[src/rtl/spi_slave_if.sv]
// SPI mode-0 slave: synchronises sclk/cs_n/mosi into the system clock domain,
// receives 16-bit MSB-first words and shifts out a preloaded word on MISO.
module spi_slave_if #(
  parameter int unsigned DATA_W = 16
) (
  input  logic              i_sysclk,
  input  logic              i_sysrst_n,
  input  logic              i_sclk,
  input  logic              i_cs_n,
  input  logic              i_mosi,
  output logic              o_miso,
  output logic              o_miso_oe,
  input  logic              i_tx_ld,
  input  logic [DATA_W-1:0] i_tx_data,
  output logic              o_tx_empty,
  output logic [DATA_W-1:0] o_rx_data,
  output logic              o_rx_valid,
  output logic              o_frame_err
);

  localparam int unsigned CNT_W = $clog2(DATA_W);
  localparam logic [CNT_W-1:0] LAST = CNT_W'(DATA_W - 1);

  typedef enum logic {
    IDLE,
    ACTIVE
  } state_t;

  state_t state, state_nxt;

  logic [2:0] sclk_sync;
  logic [2:0] cs_sync;
  logic [2:0] mosi_sync;
  logic [1:0] sync_vld;
  logic       armed;

  logic              sclk_rise, sclk_fall;
  logic              cs_fall, cs_rise;

  logic [CNT_W-1:0]  bit_cnt;
  logic [DATA_W-1:0] rx_sr;
  logic [DATA_W-1:0] tx_sr;
  logic [DATA_W-1:0] tx_hold;
  logic              reload;

  logic start, stop, load_tx, shift_tx, shift_rx, abort;

  always_ff @(posedge i_sysclk) begin
    if (!i_sysrst_n) begin
      sclk_sync <= '0;
      cs_sync   <= '1;
      mosi_sync <= '0;
    end else begin
      sclk_sync <= {sclk_sync[1:0], i_sclk};
      cs_sync   <= {cs_sync[1:0], i_cs_n};
      mosi_sync <= {mosi_sync[1:0], i_mosi};
    end
  end

  // The reset values of cs_sync are not real pin samples, so a CS start only
  // counts once a genuinely synchronised high level has been observed.
  always_ff @(posedge i_sysclk) begin
    if (!i_sysrst_n) begin
      sync_vld <= '0;
      armed    <= 1'b0;
    end else begin
      sync_vld <= {sync_vld[0], 1'b1};
      armed    <= armed | (sync_vld[1] & cs_sync[1]);
    end
  end

  assign sclk_rise = sclk_sync[1] & ~sclk_sync[2];
  assign sclk_fall = ~sclk_sync[1] & sclk_sync[2];
  assign cs_fall   = armed & ~cs_sync[1] & cs_sync[2];
  assign cs_rise   = cs_sync[1] & ~cs_sync[2];

  always_ff @(posedge i_sysclk) begin
    if (!i_sysrst_n) begin
      state <= IDLE;
    end else begin
      state <= state_nxt;
    end
  end

  always_comb begin
    state_nxt = state;
    start     = 1'b0;
    stop      = 1'b0;
    load_tx   = 1'b0;
    shift_tx  = 1'b0;
    shift_rx  = 1'b0;
    abort     = 1'b0;
    case (state)
      IDLE: begin
        if (cs_fall) begin
          state_nxt = ACTIVE;
          start     = 1'b1;
          load_tx   = 1'b1;
        end
      end
      ACTIVE: begin
        // CS end wins over any sclk edge seen in the same cycle.
        if (cs_rise) begin
          state_nxt = IDLE;
          stop      = 1'b1;
          abort     = (bit_cnt != '0);
        end else begin
          shift_rx = sclk_rise;
          if (sclk_fall) begin
            load_tx  = reload;
            shift_tx = ~reload;
          end
        end
      end
      default: state_nxt = IDLE;
    endcase
  end

  always_ff @(posedge i_sysclk) begin
    if (!i_sysrst_n) begin
      bit_cnt     <= '0;
      rx_sr       <= '0;
      tx_sr       <= '0;
      tx_hold     <= '0;
      reload      <= 1'b0;
      o_tx_empty  <= 1'b1;
      o_rx_data   <= '0;
      o_rx_valid  <= 1'b0;
      o_frame_err <= 1'b0;
    end else begin
      o_rx_valid  <= 1'b0;
      o_frame_err <= 1'b0;

      if (load_tx) begin
        tx_sr <= o_tx_empty ? '0 : tx_hold;
      end else if (shift_tx) begin
        tx_sr <= {tx_sr[DATA_W-2:0], 1'b0};
      end

      // A load in the transfer cycle refills the holding register after the
      // shift register has taken the previous value.
      if (i_tx_ld) begin
        tx_hold    <= i_tx_data;
        o_tx_empty <= 1'b0;
      end else if (load_tx) begin
        o_tx_empty <= 1'b1;
      end

      if (start) begin
        bit_cnt <= '0;
      end

      if (load_tx || stop) begin
        reload <= 1'b0;
      end

      if (shift_rx) begin
        rx_sr <= {rx_sr[DATA_W-2:0], mosi_sync[2]};
        if (bit_cnt == LAST) begin
          bit_cnt    <= '0;
          o_rx_data  <= {rx_sr[DATA_W-2:0], mosi_sync[2]};
          o_rx_valid <= 1'b1;
          reload     <= 1'b1;
        end else begin
          bit_cnt <= bit_cnt + 1'b1;
        end
      end

      if (stop) begin
        o_frame_err <= abort;
      end
    end
  end

  assign o_miso_oe = ~cs_sync[2];
  assign o_miso    = o_miso_oe & tx_sr[DATA_W-1];

endmodule

[config.mk]
export PLATFORM = ihp-sg13g2
export DESIGN_NAME = spi_slave_if
export DESIGN_NICKNAME = d
export VERILOG_FILES = /design/src/rtl/spi_slave_if.sv
export SDC_FILE = /design/constraint.sdc
export NUM_CORES = 1
export LEC_CHECK = 0
export BUFFER_PORTS_ARGS = -buffer_cell sg13g2_buf_2
export CAP_MARGIN = 0
export CORE_ASPECT_RATIO = 0.75
export CORE_UTILIZATION = 55
export CTS_CLUSTER_DIAMETER = 200
export CTS_CLUSTER_SIZE = 5
export DETAILED_ROUTE_END_ITERATION = 8
export GPL_TIMING_DRIVEN = 0
export PLACE_DENSITY = 0.78
export SYNTH_ARGS = -nofsm -noshare
export SYNTH_HDL_FRONTEND = slang
export SYNTH_SLANG_ARGS = --single-unit
[constraint.sdc]
create_clock -name i_sysclk -period 1.5 [get_ports i_sysclk]
set_input_delay 0.075 -clock i_sysclk [delete_from_list [all_inputs] [get_ports i_sysclk]]
set_output_delay 0.075 -clock i_sysclk [all_outputs]
set_load 0.1 [all_outputs]
[ihp-sg13g2_excerpts/config.mk]
# Some lines of ihp-sg13g2/config.mk
# The design's config.mk overrides what is set with ?=.
export DONT_USE_CELLS += \
sg13g2_lgcp_1 \
sg13g2_sighold \
sg13g2_slgcp_1 \
sg13g2_dfrbp_2
export IO_PLACER_V ?= Metal2
export IO_PLACER_H ?= Metal3
export MIN_ROUTING_LAYER    ?= Metal2
export MAX_ROUTING_LAYER    ?= Metal5
[ihp-sg13g2_excerpts/tech.lef]
# Some lines of ihp-sg13g2/lef/sg13g2_tech.lef
LAYER Metal1
  TYPE ROUTING ;
  DIRECTION HORIZONTAL ;
  PITCH 0.42 ;
  WIDTH 0.16 ;
END Metal1
LAYER Metal2
  TYPE ROUTING ;
  DIRECTION VERTICAL ;
  PITCH 0.48 ;
  WIDTH 0.20 ;
END Metal2
LAYER Metal3
  TYPE ROUTING ;
  DIRECTION HORIZONTAL ;
  PITCH 0.42 ;
  WIDTH 0.20 ;
END Metal3
LAYER Metal4
  TYPE ROUTING ;
  DIRECTION VERTICAL ;
  PITCH 0.48 ;
  WIDTH 0.20 ;
END Metal4
LAYER Metal5
  TYPE ROUTING ;
  DIRECTION HORIZONTAL ;
  PITCH 0.42 ;
  WIDTH 0.20 ;
END Metal5
# Some lines of ihp-sg13g2/lef/sg13g2_stdcell.lef
SITE CoreSite
  CLASS CORE ;
  SIZE 0.48 BY 3.78 ;
END CoreSite
[ihp-sg13g2_excerpts/setRC.tcl]
# Some lines of ihp-sg13g2/setRC.tcl
# Resistance in kohm and capacitance in pF, per um of wire. Final timing uses extracted values instead.
set_layer_rc -layer Metal2 -resistance 2.53519E-03 -capacitance 1.69121E-04
set_layer_rc -layer Metal3 -resistance 1.54329E-03 -capacitance 1.82832E-04
set_layer_rc -layer Metal4 -resistance 6.31424E-04 -capacitance 1.66454E-04
set_layer_rc -layer Metal5 -resistance 6.84051E-04 -capacitance 8.57431E-05
set_wire_rc -signal -resistance 2.07259E-03 -capacitance 1.73072E-04
set_wire_rc -clock -resistance 2.48603E-03 -capacitance 1.44812E-04
[ihp-sg13g2_excerpts/cells.lib]
/* Parts of the Liberty data used for synthesis and timing (excerpt, values as in the source).
   Cells: for some kinds of gate, the type with the most total area after synthesis. It also covers
   part of the worst setup path after layout. Some of that path's arcs have their delay table, in
   full. Of an arc's conditions, only those that set its delay on the path are kept. Other cells,
   attributes and tables are omitted. */
/* ihp-sg13g2/lib/sg13g2_stdcell_typ_1p20V_25C.lib */
library (sg13g2_stdcell_typ_1p20V_25C) {
  delay_model : table_lookup;
  capacitive_load_unit (1,pf);
  leakage_power_unit : "1pW";
  time_unit : "1ns";
  voltage_unit : "1V";
  input_threshold_pct_fall : 50;
  input_threshold_pct_rise : 50;
  nom_temperature : 25;
  nom_voltage : 1.2;
  output_threshold_pct_fall : 50;
  output_threshold_pct_rise : 50;
  slew_lower_threshold_pct_fall : 20;
  slew_lower_threshold_pct_rise : 20;
  slew_upper_threshold_pct_fall : 80;
  slew_upper_threshold_pct_rise : 80;
  operating_conditions (sg13g2_stdcell_typ_1p20V_25C) {
    process : 1;
    temperature : 25;
    voltage : 1.2;
  }
  lu_table_template (TIMING_DELAY_7x7ds1) {
    variable_1 : input_net_transition;
    variable_2 : total_output_net_capacitance;
  }
  cell (sg13g2_a21oi_1) {
    area : 9.072;
    cell_leakage_power : 114.477;
    pin (Y) {
      direction : "output";
      function : "!((A1*A2)+B1)";
      timing () {
        related_pin : "B1";
        timing_sense : negative_unate;
        timing_type : combinational;
        when : "(A1 * !A2)";
        cell_rise (TIMING_DELAY_7x7ds1) {
          index_1 ("0.0186, 0.0966, 0.174, 0.3294, 0.6408, 1.263, 2.5074");
          index_2 ("0.001, 0.0234, 0.039, 0.0648, 0.108, 0.18, 0.3");
          values ( \
            "0.0442518, 0.177882, 0.26846, 0.41776, 0.667508, 1.08338, 1.7764", \
            "0.0714742, 0.213119, 0.303945, 0.453705, 0.703854, 1.11994, 1.81422", \
            "0.0880628, 0.246723, 0.338496, 0.488213, 0.738568, 1.15557, 1.84807", \
            "0.110441, 0.306734, 0.407092, 0.56081, 0.811394, 1.22783, 1.92065", \
            "0.141166, 0.397947, 0.520893, 0.695059, 0.958079, 1.3774, 2.0701", \
            "0.181362, 0.523613, 0.681658, 0.900786, 1.2082, 1.66193, 2.36418", \
            "0.233712, 0.687653, 0.901985, 1.1898, 1.58521, 2.13159, 2.91669" \
          );
        }
      }
    }
    pin (A1) {
      direction : "input";
      capacitance : 0.00301392;
      rise_capacitance : 0.00298592;
      fall_capacitance : 0.00304192;
    }
    pin (A2) {
      direction : "input";
      capacitance : 0.00304949;
      rise_capacitance : 0.00309582;
      fall_capacitance : 0.00300316;
    }
    pin (B1) {
      direction : "input";
      capacitance : 0.00287829;
      rise_capacitance : 0.0029488;
      fall_capacitance : 0.00280779;
    }
  }
  cell (sg13g2_buf_1) {
    area : 7.2576;
    cell_leakage_power : 110.317;
    pin (X) {
      direction : "output";
      function : "A";
      timing () {
        related_pin : "A";
        timing_sense : positive_unate;
        timing_type : combinational;
        cell_fall (TIMING_DELAY_7x7ds1) {
          index_1 ("0.0186, 0.0966, 0.174, 0.3294, 0.6408, 1.263, 2.5074");
          index_2 ("0.001, 0.0234, 0.039, 0.0648, 0.108, 0.18, 0.3");
          values ( \
            "0.0526983, 0.107891, 0.142774, 0.200168, 0.296146, 0.455843, 0.722237", \
            "0.0854813, 0.142136, 0.177085, 0.234525, 0.330515, 0.491617, 0.756459", \
            "0.105421, 0.163464, 0.198522, 0.256115, 0.352066, 0.511884, 0.778005", \
            "0.132725, 0.194589, 0.229552, 0.287209, 0.383192, 0.54323, 0.809102", \
            "0.16867, 0.237272, 0.27227, 0.32979, 0.425438, 0.585066, 0.851331", \
            "0.212305, 0.292907, 0.329177, 0.387075, 0.482603, 0.641712, 0.908017", \
            "0.262584, 0.362418, 0.402889, 0.463657, 0.559591, 0.719389, 0.985341" \
          );
        }
      }
    }
    pin (A) {
      direction : "input";
      capacitance : 0.00226339;
      rise_capacitance : 0.00229273;
      fall_capacitance : 0.00223405;
    }
  }
  cell (sg13g2_dfrbpq_1) {
    area : 48.9888;
    cell_leakage_power : 510.516;
    pin (Q) {
      direction : "output";
      function : "IQ";
    }
    pin (CLK) {
      direction : "input";
      capacitance : 0.00276968;
      rise_capacitance : 0.00296935;
      fall_capacitance : 0.00253673;
    }
    pin (D) {
      direction : "input";
      capacitance : 0.00141962;
      rise_capacitance : 0.00140953;
      fall_capacitance : 0.00142972;
    }
    pin (RESET_B) {
      direction : "input";
      capacitance : 0.00508666;
      rise_capacitance : 0.00509659;
      fall_capacitance : 0.00507838;
    }
    ff (IQ,IQN) {
      clear : "RESET_B'";
      clocked_on : "CLK";
      next_state : "D";
    }
  }
  cell (sg13g2_inv_1) {
    area : 5.4432;
    pin (Y) {
      direction : "output";
      function : "!(A)";
      timing () {
        related_pin : "A";
        timing_sense : negative_unate;
        timing_type : combinational;
        cell_fall (TIMING_DELAY_7x7ds1) {
          index_1 ("0.0186, 0.0966, 0.174, 0.3294, 0.6408, 1.263, 2.5074");
          index_2 ("0.001, 0.0234, 0.039, 0.0648, 0.108, 0.18, 0.3");
          values ( \
            "0.0198838, 0.0721482, 0.106608, 0.163526, 0.258838, 0.417664, 0.68239", \
            "0.0396842, 0.11785, 0.155482, 0.21366, 0.309006, 0.467732, 0.732414", \
            "0.0504068, 0.151895, 0.196172, 0.259858, 0.357974, 0.517016, 0.781368", \
            "0.0639681, 0.20284, 0.259958, 0.33725, 0.447722, 0.613551, 0.87889", \
            "0.0825663, 0.278092, 0.355484, 0.457674, 0.59548, 0.788178, 1.07181", \
            "0.10692, 0.382434, 0.493138, 0.633677, 0.820791, 1.06594, 1.40599", \
            "0.138582, 0.518518, 0.678865, 0.883179, 1.1421, 1.4823, 1.92415" \
          );
        }
      }
    }
    pin (A) {
      direction : "input";
      capacitance : 0.00286745;
      rise_capacitance : 0.0029192;
      fall_capacitance : 0.00281571;
    }
  }
  cell (sg13g2_nand2_1) {
    area : 7.2576;
    cell_leakage_power : 81.2456;
    pin (Y) {
      direction : "output";
      function : "!(A*B)";
    }
    pin (A) {
      direction : "input";
      capacitance : 0.00288593;
      rise_capacitance : 0.00292764;
      fall_capacitance : 0.00284422;
    }
    pin (B) {
      direction : "input";
      capacitance : 0.00297812;
      rise_capacitance : 0.00309603;
      fall_capacitance : 0.0028602;
    }
  }
  cell (sg13g2_o21ai_1) {
    area : 9.072;
    cell_leakage_power : 126.64;
    pin (Y) {
      direction : "output";
      function : "!((A1+A2)*B1)";
    }
    pin (A1) {
      direction : "input";
      capacitance : 0.00337155;
      rise_capacitance : 0.00346418;
      fall_capacitance : 0.00327892;
    }
    pin (A2) {
      direction : "input";
      capacitance : 0.0033406;
      rise_capacitance : 0.00352754;
      fall_capacitance : 0.00315366;
    }
    pin (B1) {
      direction : "input";
      capacitance : 0.00320963;
      rise_capacitance : 0.00329962;
      fall_capacitance : 0.00311964;
    }
  }
}
## The excerpt's cells in the synthesized netlist

Instances and area:

| cell | number | area (um^2) |
|---|---|---|
| dfrbpq_1 | 84 | 4115.1 |
| a21oi_1 | 74 | 671.3 |
| nand2_1 | 50 | 362.9 |
| o21ai_1 | 34 | 308.4 |
| buf_1 | 21 | 152.4 |
| inv_1 | 6 | 32.7 |
| other types (19) | 99 | 1028.2 |
| total | 368 | 6671.0 |

## Worst setup path after layout, arc by arc

Extracted parasitics: loads include the wires, and delays are computed at the effective capacitance, not at the whole load.

- Path type: input-to-reg
- Input arrival: 0.0750 ns

Arcs:

| cell | pins | transitions | wire delay to the input (ns) | input slew (ns) | load (pF) | cell delay (ns) |
|---|---|---|---|---|---|---|
| dlygate4sd3_1 | A to X | rise to rise | 0.0000 | 0.0000 | 0.0035 | 0.3442 |
| buf_2 | A to X | rise to rise | 0.0000 | 0.0364 | 0.0055 | 0.0716 |
| buf_1 | A to X | rise to rise | 0.0000 | 0.0240 | 0.0216 | 0.1122 |
| buf_2 | A to X | rise to rise | 0.0002 | 0.0953 | 0.0424 | 0.1565 |
| inv_1 | A to Y | rise to fall | 0.0011 | 0.0959 | 0.0118 | 0.0769 |
| buf_1 | A to X | fall to fall | 0.0002 | 0.0563 | 0.0133 | 0.0991 |
| buf_2 | A to X | fall to fall | 0.0001 | 0.0502 | 0.0365 | 0.1235 |
| buf_1 | A to X | fall to fall | 0.0004 | 0.0682 | 0.0132 | 0.1039 |
| a21oi_1 | B1 to Y | fall to rise | 0.0002 | 0.0501 | 0.0052 | 0.0808 |
| dlygate4sd3_1 | A to X | rise to rise | 0.0000 | 0.0722 | 0.0070 | 0.3936 |

- Arrival time: 1.6397 ns
- Required time: 1.7121 ns
- Slack: 0.0724 ns

==> results.md <==
* ANT cells at 0
* GR Metal3 Demand/Resource at 13.95%
* Hpwl dp at 9317 um
* Yosys warnings at 1
* CTS root buf: buf_4
* R2R cell count at 12
* Xor/xnor share of the synthesized area at 0.2176%
* CP Capture Type: flip-flop
* # clock sinks at 84
* Post-Route WL at 12780 um
* I/O Buffers at 42
* Hold_sp: i_sysrst_n
* Min-delay worst type: in2reg
* Main combinational cell family by area after synthesis: compound AO/OA/AOI/OAI gates
* Outcome: complete, but fails checks
* Share of cells above drive strength 1 at 15.57%
* Max Clk Rate at 0.7005 GHz
* Final Hold Viols at 0
* Seq/Total Area, Yosys at 61.69%
* Vias in the first global route at 3229
* Violated checks: max-fanout violations
* CTS tree: done
* Number of max-fanout violations in the final report at 1
* Crit-path max FO at 8
* RSZ-0062 raised after global routing: no
* Synth top area cells: dfrbpq_1, a21oi_1, nand2_1, nand2b_1, o21ai_1
* Slew headroom at 90.75%
* Synthesis-to-layout area growth at 32.17%
* Final Cycle Share at 95.18%
* Yosys cell types at 25
* Post-synth top area share at 61.69%
* Remaining DRCs at 0
* Worst-path clk slew at 0.03 ns
* Routed length per instance at 22.11 um
* CTS Buffer Depth at 2
* Area leader, netlist: dfrbpq_1
* Setup ws final at 0.07235 ns
* Site row count at 24
* Post-Synthesis Cells at 368
* Via count at 3066
* Full die area at 0.02114 mm2
* Layout Utilization at 76.70%
* Metal4 Usage GRT at 0.06320%
* Metal2 Use GR at 20.39%
* # setup viols final at 0
* Largest delay share family, worst path: buffers and inverters
* Fillers at 496
* Crit path largest cell delay at 0.39 ns
* DR iter-0 viols at 149
* Core box area at 0.01150 mm2
* H-tree depth at 4
* Post-synthesis mux area share at 0%
* Mapped cell area at 0.006672 mm2
* CP required at 1.71 ns
* Reg2reg start: state$_SDFF_PN0_
* Buf+Inv Stages, Crit Path at 9
* #FFs+latches synth at 84
* Initial DRT Pass Iterations at 4
* Kind of critical path: in2reg
* Reg2reg end: o_rx_data[13]$_SDFFE_PN0P_
* Final non-filler cell total at 578
* Complex-gate fraction of the synthesized area at 17.75%
* Gr ovfl total at 0
* I/O Pins at 43
* Gpl congestion at 0.4658
* Via/cell ratio at 5.304
* Global route hottest layer: Metal2
* Worst slew pin tran at 0.2320 ns
* Maxcap violations at 0
* Initial antenna violation count at 0
* Simple-Gate Fraction of Synth Area at 15.20%
* Tapcells at 0
* Worst path slowest cell: dlygate4sd3_1
* Most frequent cells in the layout: tiehi, dfrbpq_1, a21oi_1
* Final min period at 1.428 ns
* CP startpoint kind: input port
* Die Span Y at 130.4 um
* Mean Syn Cell Area at 18.13 um2
* Clock Skews at 0.004422 ns
* Chip Width at 162.2 um
* Placement Setup Slack at -0.4243 ns
* Dpl cells at 521
* Num CTS Buffers at 17
* Initial core utilization at 58.03%
* Worst Path Arrival at 1.64 ns
* Hold EP: sync_vld[0]$_DFF_P_
* Worst VDD drop at 0.01110 V
* R2R setup slack at 0.11 ns
* Depth of the worst hold-timing path at 2
* Worst skew pair latency at 0.34 ns
* Most common cell after layout, fill and taps aside: tiehi
* Pin count of the biggest net entering global routing at 17
* First-pass GRT wire length at 20460 um
* Cell Chain, Critical Path: dlygate4sd3_1 -> buf_2 -> buf_1 -> buf_2 -> inv_1 -> buf_1 -> buf_2 -> buf_1 -> a21oi_1 -> dlygate4sd3_1
* Final Max Tran Viols at 0
* Final ANT Viol Nets at 0
* P_leak at 224.9 nW
* GRT Overall Usage at 8.436%
* Nets at 590
* Power per cell area at 532.7 mW/mm2
[worst reg2reg max path, stage delays in order, from the launching register on]
cell,delay (ns)
dfrbpq_2,0.19
buf_8,0.07
buf_8,0.07
nand3b_1,0.08
buf_4,0.09
buf_4,0.09
nor2_2,0.08
and3_1,0.14
buf_8,0.09
buf_8,0.07
buf_4,0.10
nand2b_2,0.10
a21oi_2,0.06
[area by class of cell]
type	instances	area, um2	area share (%)
sequential	84	4117	46.69
multi-input combinational	248	2243	25.43
timing repair buffer	98	1056	11.98
tie	84	609.6	6.914
clock buffer	17	391.9	4.444
buffer	29	303.0	3.436
clock inverter	12	65.32	0.7407
inverter	6	32.66	0.3704
[metal layers]
| layer | vias up | wire length (um) | part of all wire, % |
|---|---|---|---|
| Metal3 | 64 | 5620 | 44 |
| Metal1 | 1649 | - | - |
| Metal2 | 1353 | 6873 | 54 |
| Metal4 | 0 | 288 | 2.3 |
| Metal5 | - | 0 | 0 |
[cell usage after synthesis]
cell      number
dfrbpq_1      84
a21oi_1       74
nand2_1       50
nand2b_1      38
o21ai_1       34
buf_1         21
a22oi_1       15
and2_1         7
nor2_1         7
inv_1          6
nor3_1         6
buf_8          5
nor2b_1        4
and3_1         2
buf_2          2
nand3_1        2
nand3b_1       2
nor2_2         2
a21o_1         1
a21oi_2        1
a221oi_1       1
buf_4          1
nor4_1         1
tiehi          1
xnor2_1        1
[worst max-delay path by stage]
stage,start,end,slack (ns),depth (start not counted)
final,i_sysrst_n,tx_hold[1]$_SDFFE_PN0P_,0.07,10
after global placement,state$_SDFF_PN0_,o_rx_data[11]$_SDFFE_PN0P_,0.23,9
after global routing,i_sysrst_n,tx_hold[1]$_SDFFE_PN0P_,0.02,10
after CTS,state$_SDFF_PN0_,o_rx_data[11]$_SDFFE_PN0P_,0.000002,13
after floorplan,state$_SDFF_PN0_,o_rx_data[13]$_SDFFE_PN0P_,0.35,9
after detailed placement,state$_SDFF_PN0_,o_rx_data[11]$_SDFFE_PN0P_,-0.42,13
[state kept, by name (all words and copies together), names as in the netlist]
name and cells:
o_rx_data 16, tx_hold 16, tx_sr 16, rx_sr 15, bit_cnt 4, cs_sync 3, mosi_sync 3, sclk_sync 3
sync_vld 2, armed 1, o_frame_err 1, o_rx_valid 1, o_tx_empty 1, reload 1, state 1
[stage by stage]
stage	hold slack [ns]	power [mW]	instance area [um2]	setup TNS, ns
6_report	0.2083	4.698	8818	0
2_1_floorplan	0.1072	3.210	7274	0
3_5_place_dp	0.1724	3.271	7858	-7.195
3_3_place_gp	0.1705	3.254	7655	0
5_1_grt	0.1895	4.831	8818	0
4_1_cts	0.1934	4.714	8787	0
[kinds of logic after synthesis]
group | after synthesis
DFF | 84
xor gates and xnor gates | 1
AOI/OAI and AO/OA | 126
other | 1
buffers and inverters | 35
and+or+nand+nor | 121
[where the power goes]
part / internal [mW] / total, mW / switching, mW
Sequential: 3.07 / 3.09 / 0.0175
Combinational: 0.0886 / 0.197 / 0.109
Clock: 0.828 / 1.41 / 0.584
[repair_timing]
action                     in CTS  in global routing
setup buffers                   3                  4
pin swaps                       3                  3
setup endpoints to repair      42                 40
hold endpoints to repair       20                  0
gates resized for setup        22                  8
hold buffers                   22                  0
Note: power is estimated with default switching activity, not from simulation.
